### src/rtl/mem_arb_pkg.sv
// Shared definitions for the page-memory arbiter: requester indices, FSM states
// and a one-hot to index helper.
package mem_arb_pkg;

  localparam int unsigned NUM_REQ    = 3;
  localparam int unsigned REQ_HOST   = 0;
  localparam int unsigned REQ_ENGINE = 1;
  localparam int unsigned REQ_DRAIN  = 2;

  typedef enum logic {
    IDLE  = 1'b0,
    OWNED = 1'b1
  } arb_state_t;

  function automatic logic [1:0] onehot_idx(input logic [NUM_REQ-1:0] oh);
    logic [1:0] idx;
    idx = '0;
    for (int unsigned i = 0; i < NUM_REQ; i++) begin
      if (oh[i]) idx = 2'(i);
    end
    return idx;
  endfunction

endpackage

### src/rtl/mem_arbiter_if.sv
// Requester-side and memory-side signals of mem_arbiter; the arbiter uses the
// slave modport, requesters and the memory model use the master modport.
interface mem_arbiter_if
  import mem_arb_pkg::*;
#(
  parameter int unsigned ADR_W  = 3,
  parameter int unsigned DATA_W = 8
) ();

  logic [NUM_REQ-1:0]        req;
  logic [NUM_REQ-1:0]        lock;
  logic [NUM_REQ-1:0]        we;
  logic [NUM_REQ*ADR_W-1:0]  adr;
  logic [NUM_REQ*DATA_W-1:0] wdata;
  logic [NUM_REQ-1:0]        gnt;
  logic [NUM_REQ-1:0]        rvalid;
  logic [DATA_W-1:0]         rdata;
  logic                      preempt;
  logic                      busy;
  logic [ADR_W-1:0]          mem_adr;
  logic [DATA_W-1:0]         mem_wdata;
  logic                      mem_we;
  logic                      mem_re;
  logic [DATA_W-1:0]         mem_rdata;

  modport slave (
    input  req, lock, we, adr, wdata, mem_rdata,
    output gnt, rvalid, rdata, preempt, busy, mem_adr, mem_wdata, mem_we, mem_re
  );

  modport master (
    output req, lock, we, adr, wdata, mem_rdata,
    input  gnt, rvalid, rdata, preempt, busy, mem_adr, mem_wdata, mem_we, mem_re
  );

endinterface

### src/rtl/arb_picker.sv
// Combinational winner selection. MEM_ARB_RR_EN selects round-robin starting
// after the last owner; otherwise fixed priority host > engine > drain.
module arb_picker
  import mem_arb_pkg::*;
(
  input  logic [NUM_REQ-1:0] req,
  input  logic [1:0]         ptr,
  output logic [NUM_REQ-1:0] win
);

`ifdef MEM_ARB_RR_EN
  logic [1:0] cand;
  logic       found;

  always_comb begin
    win   = '0;
    found = 1'b0;
    cand  = '0;
    for (int unsigned k = 1; k <= NUM_REQ; k++) begin
      cand = 2'((32'(ptr) + k) % NUM_REQ);
      if (!found && req[cand]) begin
        win[cand] = 1'b1;
        found     = 1'b1;
      end
    end
  end
`else
  logic unused_ptr;
  assign unused_ptr = ^ptr;

  always_comb begin
    win = '0;
    if (req[REQ_HOST])        win[REQ_HOST]   = 1'b1;
    else if (req[REQ_ENGINE]) win[REQ_ENGINE] = 1'b1;
    else if (req[REQ_DRAIN])  win[REQ_DRAIN]  = 1'b1;
  end
`endif

endmodule

### src/rtl/mem_arbiter.sv
// Single-port page memory arbiter for host, XOR engine and drain with locked
// bursts and a hold limit. Define MEM_ARB_RR_EN for round-robin arbitration.
module mem_arbiter
  import mem_arb_pkg::*;
#(
  parameter int unsigned ADR_W    = 3,
  parameter int unsigned DATA_W   = 8,
  parameter int unsigned MAX_HOLD = 8
) (
  input logic         clk,
  input logic         rst,
  mem_arbiter_if.slave bus
);

  localparam int unsigned          HOLD_W   = $clog2(MAX_HOLD);
  localparam logic [HOLD_W-1:0]    HOLD_MAX = HOLD_W'(MAX_HOLD - 1);

  arb_state_t          state, state_n;
  logic [NUM_REQ-1:0]  gnt_q, gnt_n;
  logic [NUM_REQ-1:0]  rvalid_q;
  logic [HOLD_W-1:0]   hold_q, hold_n;
  logic                preempt_q, preempt_n;
  logic                new_grant;
  logic [1:0]          ptr_q;
  logic [NUM_REQ-1:0]  others, cand, win;
  logic                keep, at_limit;

  assign others   = bus.req & ~gnt_q;
  assign keep     = |(gnt_q & bus.req & bus.lock);
  assign at_limit = (hold_q == HOLD_MAX);
  // On a forced release the owner is excluded so fixed priority cannot hand it back.
  assign cand     = (state == OWNED && keep) ? others : bus.req;

  arb_picker u_picker (
    .req (cand),
    .ptr (ptr_q),
    .win (win)
  );

  always_comb begin
    state_n   = state;
    gnt_n     = gnt_q;
    hold_n    = hold_q;
    preempt_n = 1'b0;
    new_grant = 1'b0;
    case (state)
      IDLE: begin
        if (|bus.req) begin
          state_n   = OWNED;
          gnt_n     = win;
          hold_n    = '0;
          new_grant = 1'b1;
        end
      end
      OWNED: begin
        if (!keep) begin
          hold_n = '0;
          if (|bus.req) begin
            gnt_n     = win;
            new_grant = 1'b1;
          end else begin
            gnt_n   = '0;
            state_n = IDLE;
          end
        end else if (at_limit && |others) begin
          gnt_n     = win;
          hold_n    = '0;
          preempt_n = 1'b1;
          new_grant = 1'b1;
        end else if (!at_limit) begin
          hold_n = hold_q + HOLD_W'(1);
        end
      end
      default: begin
        state_n = IDLE;
        gnt_n   = '0;
        hold_n  = '0;
      end
    endcase
  end

  always_ff @(posedge clk) begin
    if (rst) begin
      state     <= IDLE;
      gnt_q     <= '0;
      hold_q    <= '0;
      preempt_q <= 1'b0;
      rvalid_q  <= '0;
    end else begin
      state     <= state_n;
      gnt_q     <= gnt_n;
      hold_q    <= hold_n;
      preempt_q <= preempt_n;
      rvalid_q  <= gnt_q & bus.req & ~bus.we;
    end
  end

`ifdef MEM_ARB_RR_EN
  always_ff @(posedge clk) begin
    if (rst) ptr_q <= 2'd2;
    else if (new_grant) ptr_q <= onehot_idx(gnt_n);
  end
`else
  logic unused_grant;
  assign unused_grant = new_grant;
  assign ptr_q        = 2'd2;
`endif

  logic [ADR_W-1:0]  mux_adr;
  logic [DATA_W-1:0] mux_wdata;

  always_comb begin
    mux_adr   = '0;
    mux_wdata = '0;
    for (int unsigned i = 0; i < NUM_REQ; i++) begin
      if (gnt_q[i]) begin
        mux_adr   = bus.adr[i*ADR_W +: ADR_W];
        mux_wdata = bus.wdata[i*DATA_W +: DATA_W];
      end
    end
  end

  assign bus.mem_adr   = mux_adr;
  assign bus.mem_wdata = mux_wdata;
  assign bus.mem_we    = |(gnt_q & bus.req & bus.we);
  assign bus.mem_re    = |(gnt_q & bus.req & ~bus.we);
  assign bus.gnt       = gnt_q;
  assign bus.rvalid    = rvalid_q;
  assign bus.rdata     = bus.mem_rdata;
  assign bus.preempt   = preempt_q;
  assign bus.busy      = |gnt_q;

endmodule
### src/flat_wrapper.sv
// flat-port wrapper written by rule: the top's interface ports become plain ports
module mem_arbiter_flat import mem_arb_pkg::*;
#(
  parameter int unsigned ADR_W    = 3,
  parameter int unsigned DATA_W   = 8,
  parameter int unsigned MAX_HOLD = 8
)
  (clk, rst, bus_req, bus_lock, bus_we, bus_adr, bus_wdata, bus_mem_rdata, bus_gnt, bus_rvalid, bus_rdata, bus_preempt, bus_busy, bus_mem_adr, bus_mem_wdata, bus_mem_we, bus_mem_re);
  mem_arbiter_if #(.ADR_W(ADR_W), .DATA_W(DATA_W)) bus_i ();
  input logic clk;
  input logic rst;
  input wire logic [$bits(bus_i.req)-1:0] bus_req;
  input wire logic [$bits(bus_i.lock)-1:0] bus_lock;
  input wire logic [$bits(bus_i.we)-1:0] bus_we;
  input wire logic [$bits(bus_i.adr)-1:0] bus_adr;
  input wire logic [$bits(bus_i.wdata)-1:0] bus_wdata;
  input wire logic [$bits(bus_i.mem_rdata)-1:0] bus_mem_rdata;
  output wire logic [$bits(bus_i.gnt)-1:0] bus_gnt;
  output wire logic [$bits(bus_i.rvalid)-1:0] bus_rvalid;
  output wire logic [$bits(bus_i.rdata)-1:0] bus_rdata;
  output wire logic [$bits(bus_i.preempt)-1:0] bus_preempt;
  output wire logic [$bits(bus_i.busy)-1:0] bus_busy;
  output wire logic [$bits(bus_i.mem_adr)-1:0] bus_mem_adr;
  output wire logic [$bits(bus_i.mem_wdata)-1:0] bus_mem_wdata;
  output wire logic [$bits(bus_i.mem_we)-1:0] bus_mem_we;
  output wire logic [$bits(bus_i.mem_re)-1:0] bus_mem_re;
  assign bus_i.req = bus_req;
  assign bus_i.lock = bus_lock;
  assign bus_i.we = bus_we;
  assign bus_i.adr = bus_adr;
  assign bus_i.wdata = bus_wdata;
  assign bus_i.mem_rdata = bus_mem_rdata;
  assign bus_gnt = bus_i.gnt;
  assign bus_rvalid = bus_i.rvalid;
  assign bus_rdata = bus_i.rdata;
  assign bus_preempt = bus_i.preempt;
  assign bus_busy = bus_i.busy;
  assign bus_mem_adr = bus_i.mem_adr;
  assign bus_mem_wdata = bus_i.mem_wdata;
  assign bus_mem_we = bus_i.mem_we;
  assign bus_mem_re = bus_i.mem_re;
  mem_arbiter #(.ADR_W(ADR_W), .DATA_W(DATA_W), .MAX_HOLD(MAX_HOLD)) u_core (.clk(clk), .rst(rst), .bus(bus_i));
endmodule
### config.mk
export PLATFORM = asap7
export DESIGN_NAME = mem_arbiter_flat
export DESIGN_NICKNAME = d
export VERILOG_FILES = /design/src/rtl/mem_arb_pkg.sv /design/src/rtl/mem_arbiter_if.sv /design/src/rtl/arb_picker.sv /design/src/rtl/mem_arbiter.sv /design/src/flat_wrapper.sv
export SDC_FILE = /design/constraint.sdc
export NUM_CORES = 1
export LEC_CHECK = 0
export BUFFER_PORTS_ARGS = -buffer_cell BUFx3_ASAP7_75t_R
export CORE_UTILIZATION = 38
export CORNER = TC
export DETAILED_ROUTE_END_ITERATION = 12
export PLACE_DENSITY = 0.74
export SLEW_MARGIN = 20
export SYNTH_ARGS = -nofsm -noshare
export SYNTH_HDL_FRONTEND = slang
export SYNTH_SLANG_ARGS = --single-unit
### constraint.sdc
# times in ps, capacitances in fF
create_clock -name clk -period 210 [get_ports clk]
set_input_delay 10.5 -clock clk [delete_from_list [all_inputs] [get_ports clk]]
set_output_delay 10.5 -clock clk [all_outputs]
set_load 2 [all_outputs]
==> impl_metrics.env, run 1 <==
export IMPL_clk_pin_slew_ps=21
export IMPL_die_h_um=8.005
export IMPL_min_path_type="input pin to flop"
export IMPL_violations="setup timing"
export IMPL_p_leak_nw=25.21
export IMPL_min_period_ps=249.8
export IMPL_cp_arrival_ps=280
export IMPL_critical_path_class="flop to flop"
export IMPL_io_buffers=64
export IMPL_synth_area_leader_cell="DFFHQNx1"
export IMPL_synth_seq_cells=11
export IMPL_h_tree_depth=1
export IMPL_drc=0
export IMPL_viasPerCell=6.273
export IMPL_finClkSkew_ps=2.565
export IMPL_drv_slew=0
export IMPL_path_max_fanout=5
export IMPL_wl_m3_um=197
export IMPL_p_clk_share_pct=19.9
export IMPL_start_util_pct=40.69
export IMPL_dieArea_um2=64.08
export IMPL_clock_sinks=11
export IMPL_io_pins=81
export IMPL_worstPathRequired_ps=241
export IMPL_drt_first_iter_violations=31
export IMPL_grt_remaining_overflow=0
export IMPL_fp_coreArea_um2=33.68
export IMPL_cap_viol_max_count=0
export IMPL_synth_area_um2=13.71
export IMPL_avgSynthCellArea_um2=0.1142
export IMPL_antenna_left=0
export IMPL_power_internal_mw=0.1430
export IMPL_status="finished with violations"
export IMPL_vias=1537
export IMPL_final_cell_count_no_fill=245
export IMPL_die_width_um=8.005
export IMPL_grt_pass1_wl_um=694
export IMPL_p_comb_share_pct=47.5
export IMPL_synth_most_common_cell="INVx1"
export IMPL_final_layout_size_suffix_gt1_share_pct=63.05
export IMPL_critPathLaunchType="flop"
export IMPL_wl_m4_um=43
export IMPL_cp_end_kind="flop"
export IMPL_vdd_drop_max_uv=2602
export IMPL_root_buffer="BUFx2"
export IMPL_m2_length_um=137
export IMPL_grt_max_degree=14
export IMPL_cts_buffers=3
export IMPL_diodes=0
export IMPL_max_slew_margin_pct=81.32
export IMPL_rr_worst_depth=5
export IMPL_grt_pass1_vias=1563
export IMPL_ys_flop_type="DFFHQNx1"
export IMPL_fin_crit_sh_pct=119.0
export IMPL_worst_pin_slew_ps=59.76
export IMPL_p_sw_mw=0.05702
export IMPL_synth_async_sr_flop_share_pct=0
export IMPL_synth_top_area_share_pct=23.40
export IMPL_synth_area_top_cells="DFFHQNx1 (23%), AO221x1 (13%), OA21x2 (8.9%)"
export IMPL_switching_share_pct=28.50
export IMPL_fmax_mhz=4003
export IMPL_area_delta_synth_final_pct=69.68
export IMPL_syn_inst=120
export IMPL_dp_cells=230
export IMPL_nNetsFinal=256
export IMPL_hold_violations=0
export IMPL_syn_nets=172
export IMPL_drt_wl_total_um=438
export IMPL_first_pass_iters=4
export IMPL_ys_seq_area_share_pct=23.40
export IMPL_synth_common_cells="INVx1 (19), BUFx2 (13), AO221x1 (12), OA21x2 (12), DFFHQNx1 (11)"
export IMPL_rsz0062_at_grt="yes"
export IMPL_fillers=200
export IMPL_clock_latency_ps=40
export IMPL_rows=21
export IMPL_multi_input_area_um2=8.427
export IMPL_finalWeightedCongestion=0.5362
export IMPL_cts_tree="done"
export IMPL_routedWlPerCell_um=1.788
export IMPL_finalSetupViolations=21
export IMPL_whs_ps=2.858
export IMPL_synth_cell_type_count=31
export IMPL_seq_area_um2=3.208
export IMPL_fin_ws_ps=-39.81
export IMPL_clock_path_buffers=2
export IMPL_min_path_cells=3
export IMPL_dp_hpwl_um=353.8
export IMPL_power_per_cell_area_mw_per_mm2=8603
export IMPL_gr_usage_all_layers_pct=8.290
export IMPL_ys_warnings_count=1
export IMPL_seqPwrFrac_pct=32.6
-- cell type report --
class	count	area share, %
tap	42	5.266
timing repair buffer	95	39.31
clock buffer	4	1.254
multi-input combinational	72	36.24
inverter	21	4.138
sequential	11	13.79
-- power groups by stage --
stage | Clock, mW | Sequential, mW | Combinational, mW
after floorplan | 0 | 0.0668 | 0.0449
after CTS | 0.0399 | 0.0653 | 0.0923
after global routing | 0.0423 | 0.0653 | 0.0984
after detailed placement | 0 | 0.0683 | 0.0798
after global placement | 0 | 0.0683 | 0.0794
final | 0.0397 | 0.0653 | 0.0950
-- through the flow --
step                power [mW]  worst slack [ps]  setup TNS, ps  utilization, %  area, um2
floorplan               0.1117            -30.02         -133.5               -      13.75
global placement        0.1476            -24.97         -204.8           62.34      21.00
detailed placement      0.1481            -31.02         -267.2           62.34      21.00
CTS                     0.1975            -37.48         -593.5           68.10      22.93
global route            0.2061            -45.16         -737.8           69.05      23.26
finish                  0.2001            -39.81         -619.6           69.05      23.26
-- final timing paths --
kind / from / to / slack [ps]
max: u_core.bus.gnt[1] / u_core.hold_q[2] / -40
min: rst / u_core.bus.gnt[0] / 3
min reg2reg: u_core.hold_q[1] / u_core.hold_q[1] / 68
max reg2reg: u_core.bus.gnt[1] / u_core.hold_q[2] / -40
-- repair_timing --
item	in CTS	in global routing
hold buffers	3	0
pin swaps	12	9
setup endpoints to repair	20	21
hold endpoints to repair	5	0
setup buffers	5	1
gates resized for setup	17	4
gates cloned	2	0
-- logic make-up after synthesis --
group                  Yosys count  synth area share, %
AOI/OAI and AO/OA               40                38.30
buffers and inverters           38                17.02
DFF                             11                23.40
and+or+nand+nor                 31                21.28
-- flip-flops by register name, indices dropped and copies added, names as in the netlist --
signal	flops
u_core.bus.gnt	3
u_core.state	1
u_core.hold_q	3
u_core.bus.preempt	1
u_core.bus.rvalid	3
-- layout by cell type, fill, tap and decap left out, drive strengths merged, types with 2 or more instances in the layout --
cell / instances
NAND2: 4
AO33: 3
OR2: 2
OR4: 6
AND2: 3
AND3: 8
AO32: 2
OA21: 12
AO21: 2
AO221: 12
DFFHQN: 11
INV: 21
BUF: 99
NOR2: 5
-- metal layers --
| metal | vias to the layer above | GRT usage [%] | share of wire, % |
|---|---|---|---|
| M2 | 749 | 15.10 | 31 |
| M1 | 604 | - | - |
| M4 | 63 | 3.583 | 9.8 |
| M5 | 0 | 6.320 | 13 |
| M7 | - | 0 | 0 |
| M3 | 121 | 16.03 | 45 |
| M6 | 0 | 0 | 0 |
-- critical path, stage by stage (launching register included) --
cell and delay, ps:
DFFHQNx1 67, BUFx3 28, AO222x2 47, AO33x2 50
NAND2x2 20, AND3x1 27
(Power assumes the default switching activity.)
==> run 2: changes to the inputs <==
Settings changed: CELL_PAD_IN_SITES_DETAIL_PLACEMENT set to 1, CELL_PAD_IN_SITES_GLOBAL_PLACEMENT set to 2, CORE_UTILIZATION 38 to 20, PLACE_DENSITY 0.74 to 0.73.
==> run 2 against run 1 <==
Effect of this change:
- the flow still finishes with violations (setup timing)
- critical path type unchanged
- hold slack better by 2.8 ps
- die area up 65%
- first-iteration DRC count up 74%
- total power down 0.63%
- final cell count up 5.3%
- sequential power about the same
- count of clock-buffer cells in the layout unchanged
- register-to-register slack better by 5 ps
- wire length up 13%
==> impl_metrics.env, run 2 (synthesis gave the netlist of run 1 again) <==
export IMPL_status="finished with violations"
export IMPL_violations="setup timing"
export IMPL_final_cell_mix="BUFx3 (72), INVx1 (18), BUFx6f (14), AO221x1 (12), OA21x2 (12)"
export IMPL_dp_cells=244
export IMPL_hold_violations=0
export IMPL_antenna_left=0
export IMPL_cp_end_kind="flop"
export IMPL_final_util_pct=35.00
export IMPL_slowest_delay_ps=68
export IMPL_fmax_mhz=4084
export IMPL_clock_latency_ps=41
export IMPL_rr_worst_depth=5
export IMPL_min_path_cells=3
export IMPL_fin_area_um2=23.27
export IMPL_grt_pass1_vias=1469
export IMPL_max_slew_margin_pct=76.64
export IMPL_fillers=423
export IMPL_critical_path_slowest_cell="DFFHQNx1"
export IMPL_cap_viol_max_count=0
export IMPL_seq_area_um2=3.208
export IMPL_fp_coreArea_um2=66.48
export IMPL_fin_ws_ps=-34.88
export IMPL_routedWlPerCell_um=1.926
export IMPL_critical_path_class="flop to flop"
export IMPL_cts_buffers=3
export IMPL_finalWeightedCongestion=0.4999
export IMPL_grt_max_degree=14
export IMPL_cp_top_family="compound AO/OA/AOI/OAI gates"
export IMPL_clock_sinks=11
export IMPL_drt_first_iter_violations=54
export IMPL_clock_path_buffers=2
export IMPL_min_path_type="input pin to flop"
export IMPL_root_buffer="BUFx2"
export IMPL_min_period_ps=244.9
export IMPL_h_tree_depth=1
export IMPL_dieArea_um2=105.6
export IMPL_first_pass_iters=4
export IMPL_drt_wl_total_um=497
export IMPL_die_h_um=10.28
export IMPL_final_layout_size_suffix_gt1_share_pct=62.12
export IMPL_drc=0
export IMPL_area_delta_synth_final_pct=69.79
export IMPL_cp_num_buf_inv=1
export IMPL_vdd_drop_max_uv=1841
export IMPL_path_max_fanout=5
export IMPL_cp_arrival_ps=274
export IMPL_finalSetupViolations=21
export IMPL_rows=30
export IMPL_final_cell_count_no_fill=258
export IMPL_die_width_um=10.28
export IMPL_cp_num_cells=5
export IMPL_finClkSkew_ps=2.256
export IMPL_final_common_cell="BUFx3"
export IMPL_critPathLaunchType="flop"
export IMPL_p_leak_nw=24.25
export IMPL_gr_usage_all_layers_pct=5.727
export IMPL_cts_tree="done"
export IMPL_io_pins=81
export IMPL_multi_input_area_um2=8.427
export IMPL_vias=1513
export IMPL_diodes=0
export IMPL_start_util_pct=20.61
export IMPL_worst_pin_slew_ps=74.76
export IMPL_rsz0062_at_grt="yes"
export IMPL_power_per_cell_area_mw_per_mm2=8543
export IMPL_fin_crit_sh_pct=116.6
export IMPL_grt_pass1_wl_um=764
export IMPL_viasPerCell=5.864
export IMPL_io_buffers=64
export IMPL_dp_hpwl_um=387.5
export IMPL_worstPathRequired_ps=239
export IMPL_clk_pin_slew_ps=22
export IMPL_grt_remaining_overflow=0
export IMPL_drv_slew=0
export IMPL_path_cells="BUFx3, OR4x1, AO33x2, NAND2x2, AO32x1"
export IMPL_dpl_instance_area_um2=21.17
export IMPL_nNetsFinal=251
-- run 2: worst paths after layout --
kind | start | endpoint | slack [ps]
hold / removal | bus_req[1] | u_core.bus.gnt[2] | 6
setup / recovery | u_core.bus.gnt[1] | u_core.bus.gnt[2] | -35
setup reg to reg | u_core.bus.gnt[1] | u_core.bus.gnt[2] | -35
hold reg to reg | u_core.hold_q[1] | u_core.hold_q[1] | 67
-- run 2: through the flow --
stage | power, mW | TNS [ps] | setup slack, ps | hold WS, ps
finish | 0.1988 | -564.3 | -34.88 | 5.662
detailed placement | 0.1478 | -254.1 | -33.94 | 21.04
global route | 0.2059 | -708.5 | -41.85 | 5.454
CTS | 0.1984 | -536.7 | -32.73 | 5.155
floorplan | 0.1117 | -133.5 | -30.02 | 18.75
global placement | 0.1478 | -220.8 | -30.01 | 21.04
-- run 2: cell type report --
class | count | area share (%)
repair buffers | 90 | 37.09
flip-flops and latches | 11 | 13.78
inverters | 21 | 4.135
well taps | 60 | 7.519
multi-input cells | 72 | 36.22
clock buffers | 4 | 1.253
-- run 2: power by group --
| part | internal (mW) | total, mW | switching (mW) |
|---|---|---|---|
| Combinational | 0.0577 | 0.0924 | 0.0347 |
| Clock | 0.0193 | 0.0408 | 0.0215 |
| Sequential | 0.0636 | 0.0656 | 0.00195 |
-- run 2: worst reg2reg max path: stages, from the launching register on --
cell and delay, ps:
DFFHQNx1 68, BUFx3 31, OR4x1 37, AO33x2 52
NAND2x2 19, AO32x1 27
-- run 2: metal layers --
| layer | wire length, um | global-route usage (%) | up-vias |
|---|---|---|---|
| M7 | 0 | 0 | - |
| M6 | 0 | 0.1208 | 0 |
| M5 | 18 | 1.519 | 4 |
| M4 | 59 | 2.358 | 32 |
| M3 | 203 | 9.801 | 120 |
| M2 | 215 | 14.30 | 763 |
| M1 | - | - | 594 |
-- run 2: what timing repair did --
| action | 4_1_cts | 5_1_grt |
|---|---|---|
| cloned | 2 | 0 |
| hold endpoints to repair | 5 | 0 |
| gates resized for setup | 16 | 4 |
| pin swaps | 17 | 7 |
| hold buffers | 3 | 0 |
| setup buffers | 5 | 0 |
| endpoints found under the setup margin | 21 | 21 |
==> run 3: changes to the inputs <==
Settings changed: CTS_BUF_LIST set to BUFx8_ASAP7_75t_R BUFx16f_ASAP7_75t_R.
==> run 3 against run 2 <==
Effect of this change:
- the flow still finishes with violations (setup timing)
- core utilization is 0.55 points higher
- sequential cell count is the same
- setup slack improved by 3.3 ps
- final cell count grew 0.39%
- global-route usage barely moved
- critical path type unchanged
==> impl_metrics.env, run 3 (synthesis gave the netlist of run 1 again) <==
export IMPL_status="finished with violations"
export IMPL_violations="setup timing"
export IMPL_path_max_fanout=5
export IMPL_fin_ws_ps=-31.58
export IMPL_fp_coreArea_um2=66.48
export IMPL_worstPathRequired_ps=248
export IMPL_clock_sinks=11
export IMPL_rsz0062_at_grt="yes"
export IMPL_drt_first_iter_violations=52
export IMPL_die_h_um=10.28
export IMPL_max_slew_margin_pct=77.30
export IMPL_worst_pin_slew_ps=72.63
export IMPL_min_path_type="input pin to flop"
export IMPL_dieArea_um2=105.6
export IMPL_final_cell_mix="BUFx3 (73), INVx1 (19), BUFx6f (14), AO221x1 (12), OA21x2 (12)"
export IMPL_viasPerCell=5.919
export IMPL_dpl_instance_area_um2=21.17
export IMPL_cts_tree="done"
export IMPL_fin_crit_sh_pct=115.0
export IMPL_first_pass_iters=4
export IMPL_wl_m3_um=207
export IMPL_power_per_cell_area_mw_per_mm2=9807
export IMPL_p_leak_nw=24.88
export IMPL_wl_m4_um=53
export IMPL_area_delta_synth_final_pct=72.45
export IMPL_fin_setup_tns_ps=-504.6
export IMPL_min_period_ps=241.6
export IMPL_final_common_cell="BUFx3"
export IMPL_clock_path_buffers=2
export IMPL_finalSetupViolations=21
export IMPL_dp_hpwl_um=387.5
export IMPL_root_buffer="BUFx8"
export IMPL_gr_usage_all_layers_pct=5.766
export IMPL_routedWlPerCell_um=1.934
export IMPL_fin_area_um2=23.63
export IMPL_io_buffers=64
export IMPL_drt_wl_total_um=501
export IMPL_nNetsFinal=252
export IMPL_hold_violations=0
export IMPL_h_tree_depth=1
export IMPL_grt_max_degree=14
export IMPL_cp_end_kind="flop"
export IMPL_start_util_pct=20.61
export IMPL_critPathLaunchType="flop"
export IMPL_finalWeightedCongestion=0.4999
export IMPL_cts_buffers=3
export IMPL_vias=1533
export IMPL_clock_latency_ps=43
export IMPL_grt_pass1_wl_um=771
export IMPL_whs_ps=6.269
export IMPL_drv_slew=0
export IMPL_dp_slack_ps=-33.94
export IMPL_finClkSkew_ps=1.042
export IMPL_fmax_mhz=4139
export IMPL_cap_viol_max_count=0
export IMPL_cp_arrival_ps=280
export IMPL_die_width_um=10.28
export IMPL_io_pins=81
export IMPL_grt_remaining_overflow=0
export IMPL_rows=30
export IMPL_final_layout_size_suffix_gt1_share_pct=61.81
export IMPL_antenna_left=0
export IMPL_drc=0
export IMPL_m2_length_um=220
export IMPL_clk_pin_slew_ps=12
export IMPL_p_total_mw=0.2318
export IMPL_grt_pass1_vias=1469
export IMPL_diodes=0
export IMPL_vdd_drop_max_uv=3356
export IMPL_fillers=425
export IMPL_critical_path_class="flop to flop"
## run 3: cell count changes in the layout (fill, tap and decap cells not counted)
cell,delta
INVx1,+1
BUFx3,+1
BUFx2,-4
BUFx8,+3
## run 3: final timing paths
check	slack, ps	depth (start not counted)	end	from
max reg2reg	-32	5	u_core.bus.gnt[2]	u_core.bus.gnt[1]
min reg2reg	67	1	u_core.hold_q[1]	u_core.hold_q[1]
min	6	3	u_core.bus.gnt[2]	bus_req[1]
max	-32	5	u_core.bus.gnt[2]	u_core.bus.gnt[1]
## run 3: critical path, cell delays in order, from the launching register on
cell	delay (ps)
DFFHQNx1	64
BUFx3	30
OR4x1	37
AO33x2	52
AND3x1	23
AO32x1	31
## run 3: report_power, final
part | switching, mW | leakage [nW] | internal (mW)
clock | 0.0233 | 0.742 | 0.0492
combinational | 0.0348 | 21.7 | 0.0580
sequential | 0.00193 | 2.44 | 0.0645
total | 0.0600 | 24.9 | 0.172
## run 3: metal layers
metal | GRT usage [%] | part of all wire [%]
M2 | 14.33 | 44
M3 | 9.945 | 41
M4 | 2.358 | 11
M5 | 1.519 | 3.8
M6 | 0.1208 | 0
M7 | 0 | 0
## run 3: timing repair
action,4_1_cts,5_1_grt
hold buffers,3,0
gates cloned,2,0
pin swaps,21,6
endpoints found under the hold margin,5,0
setup buffers,6,0
setup endpoints to repair,21,21
gates resized for setup,18,2
## run 3: through the flow
stage / std cells / util, %
after detailed placement: 244 / 31.84
after CTS: 259 / 35.37
after floorplan: 120 / -
after global placement: 244 / 31.84
final: 259 / 35.55
after global routing: 259 / 35.55
## run 3: layout make-up
cell class	count	area, um2	area share (%)
Clock buffer	3	0.5249	2.221
Clock inverter	1	0.04374	0.1851
Inverter	21	0.9623	4.072
Multi-Input combinational cell	72	8.427	35.66
Sequential cell	11	3.208	13.57
Tap cell	60	1.750	7.403
Timing Repair Buffer	91	8.719	36.89
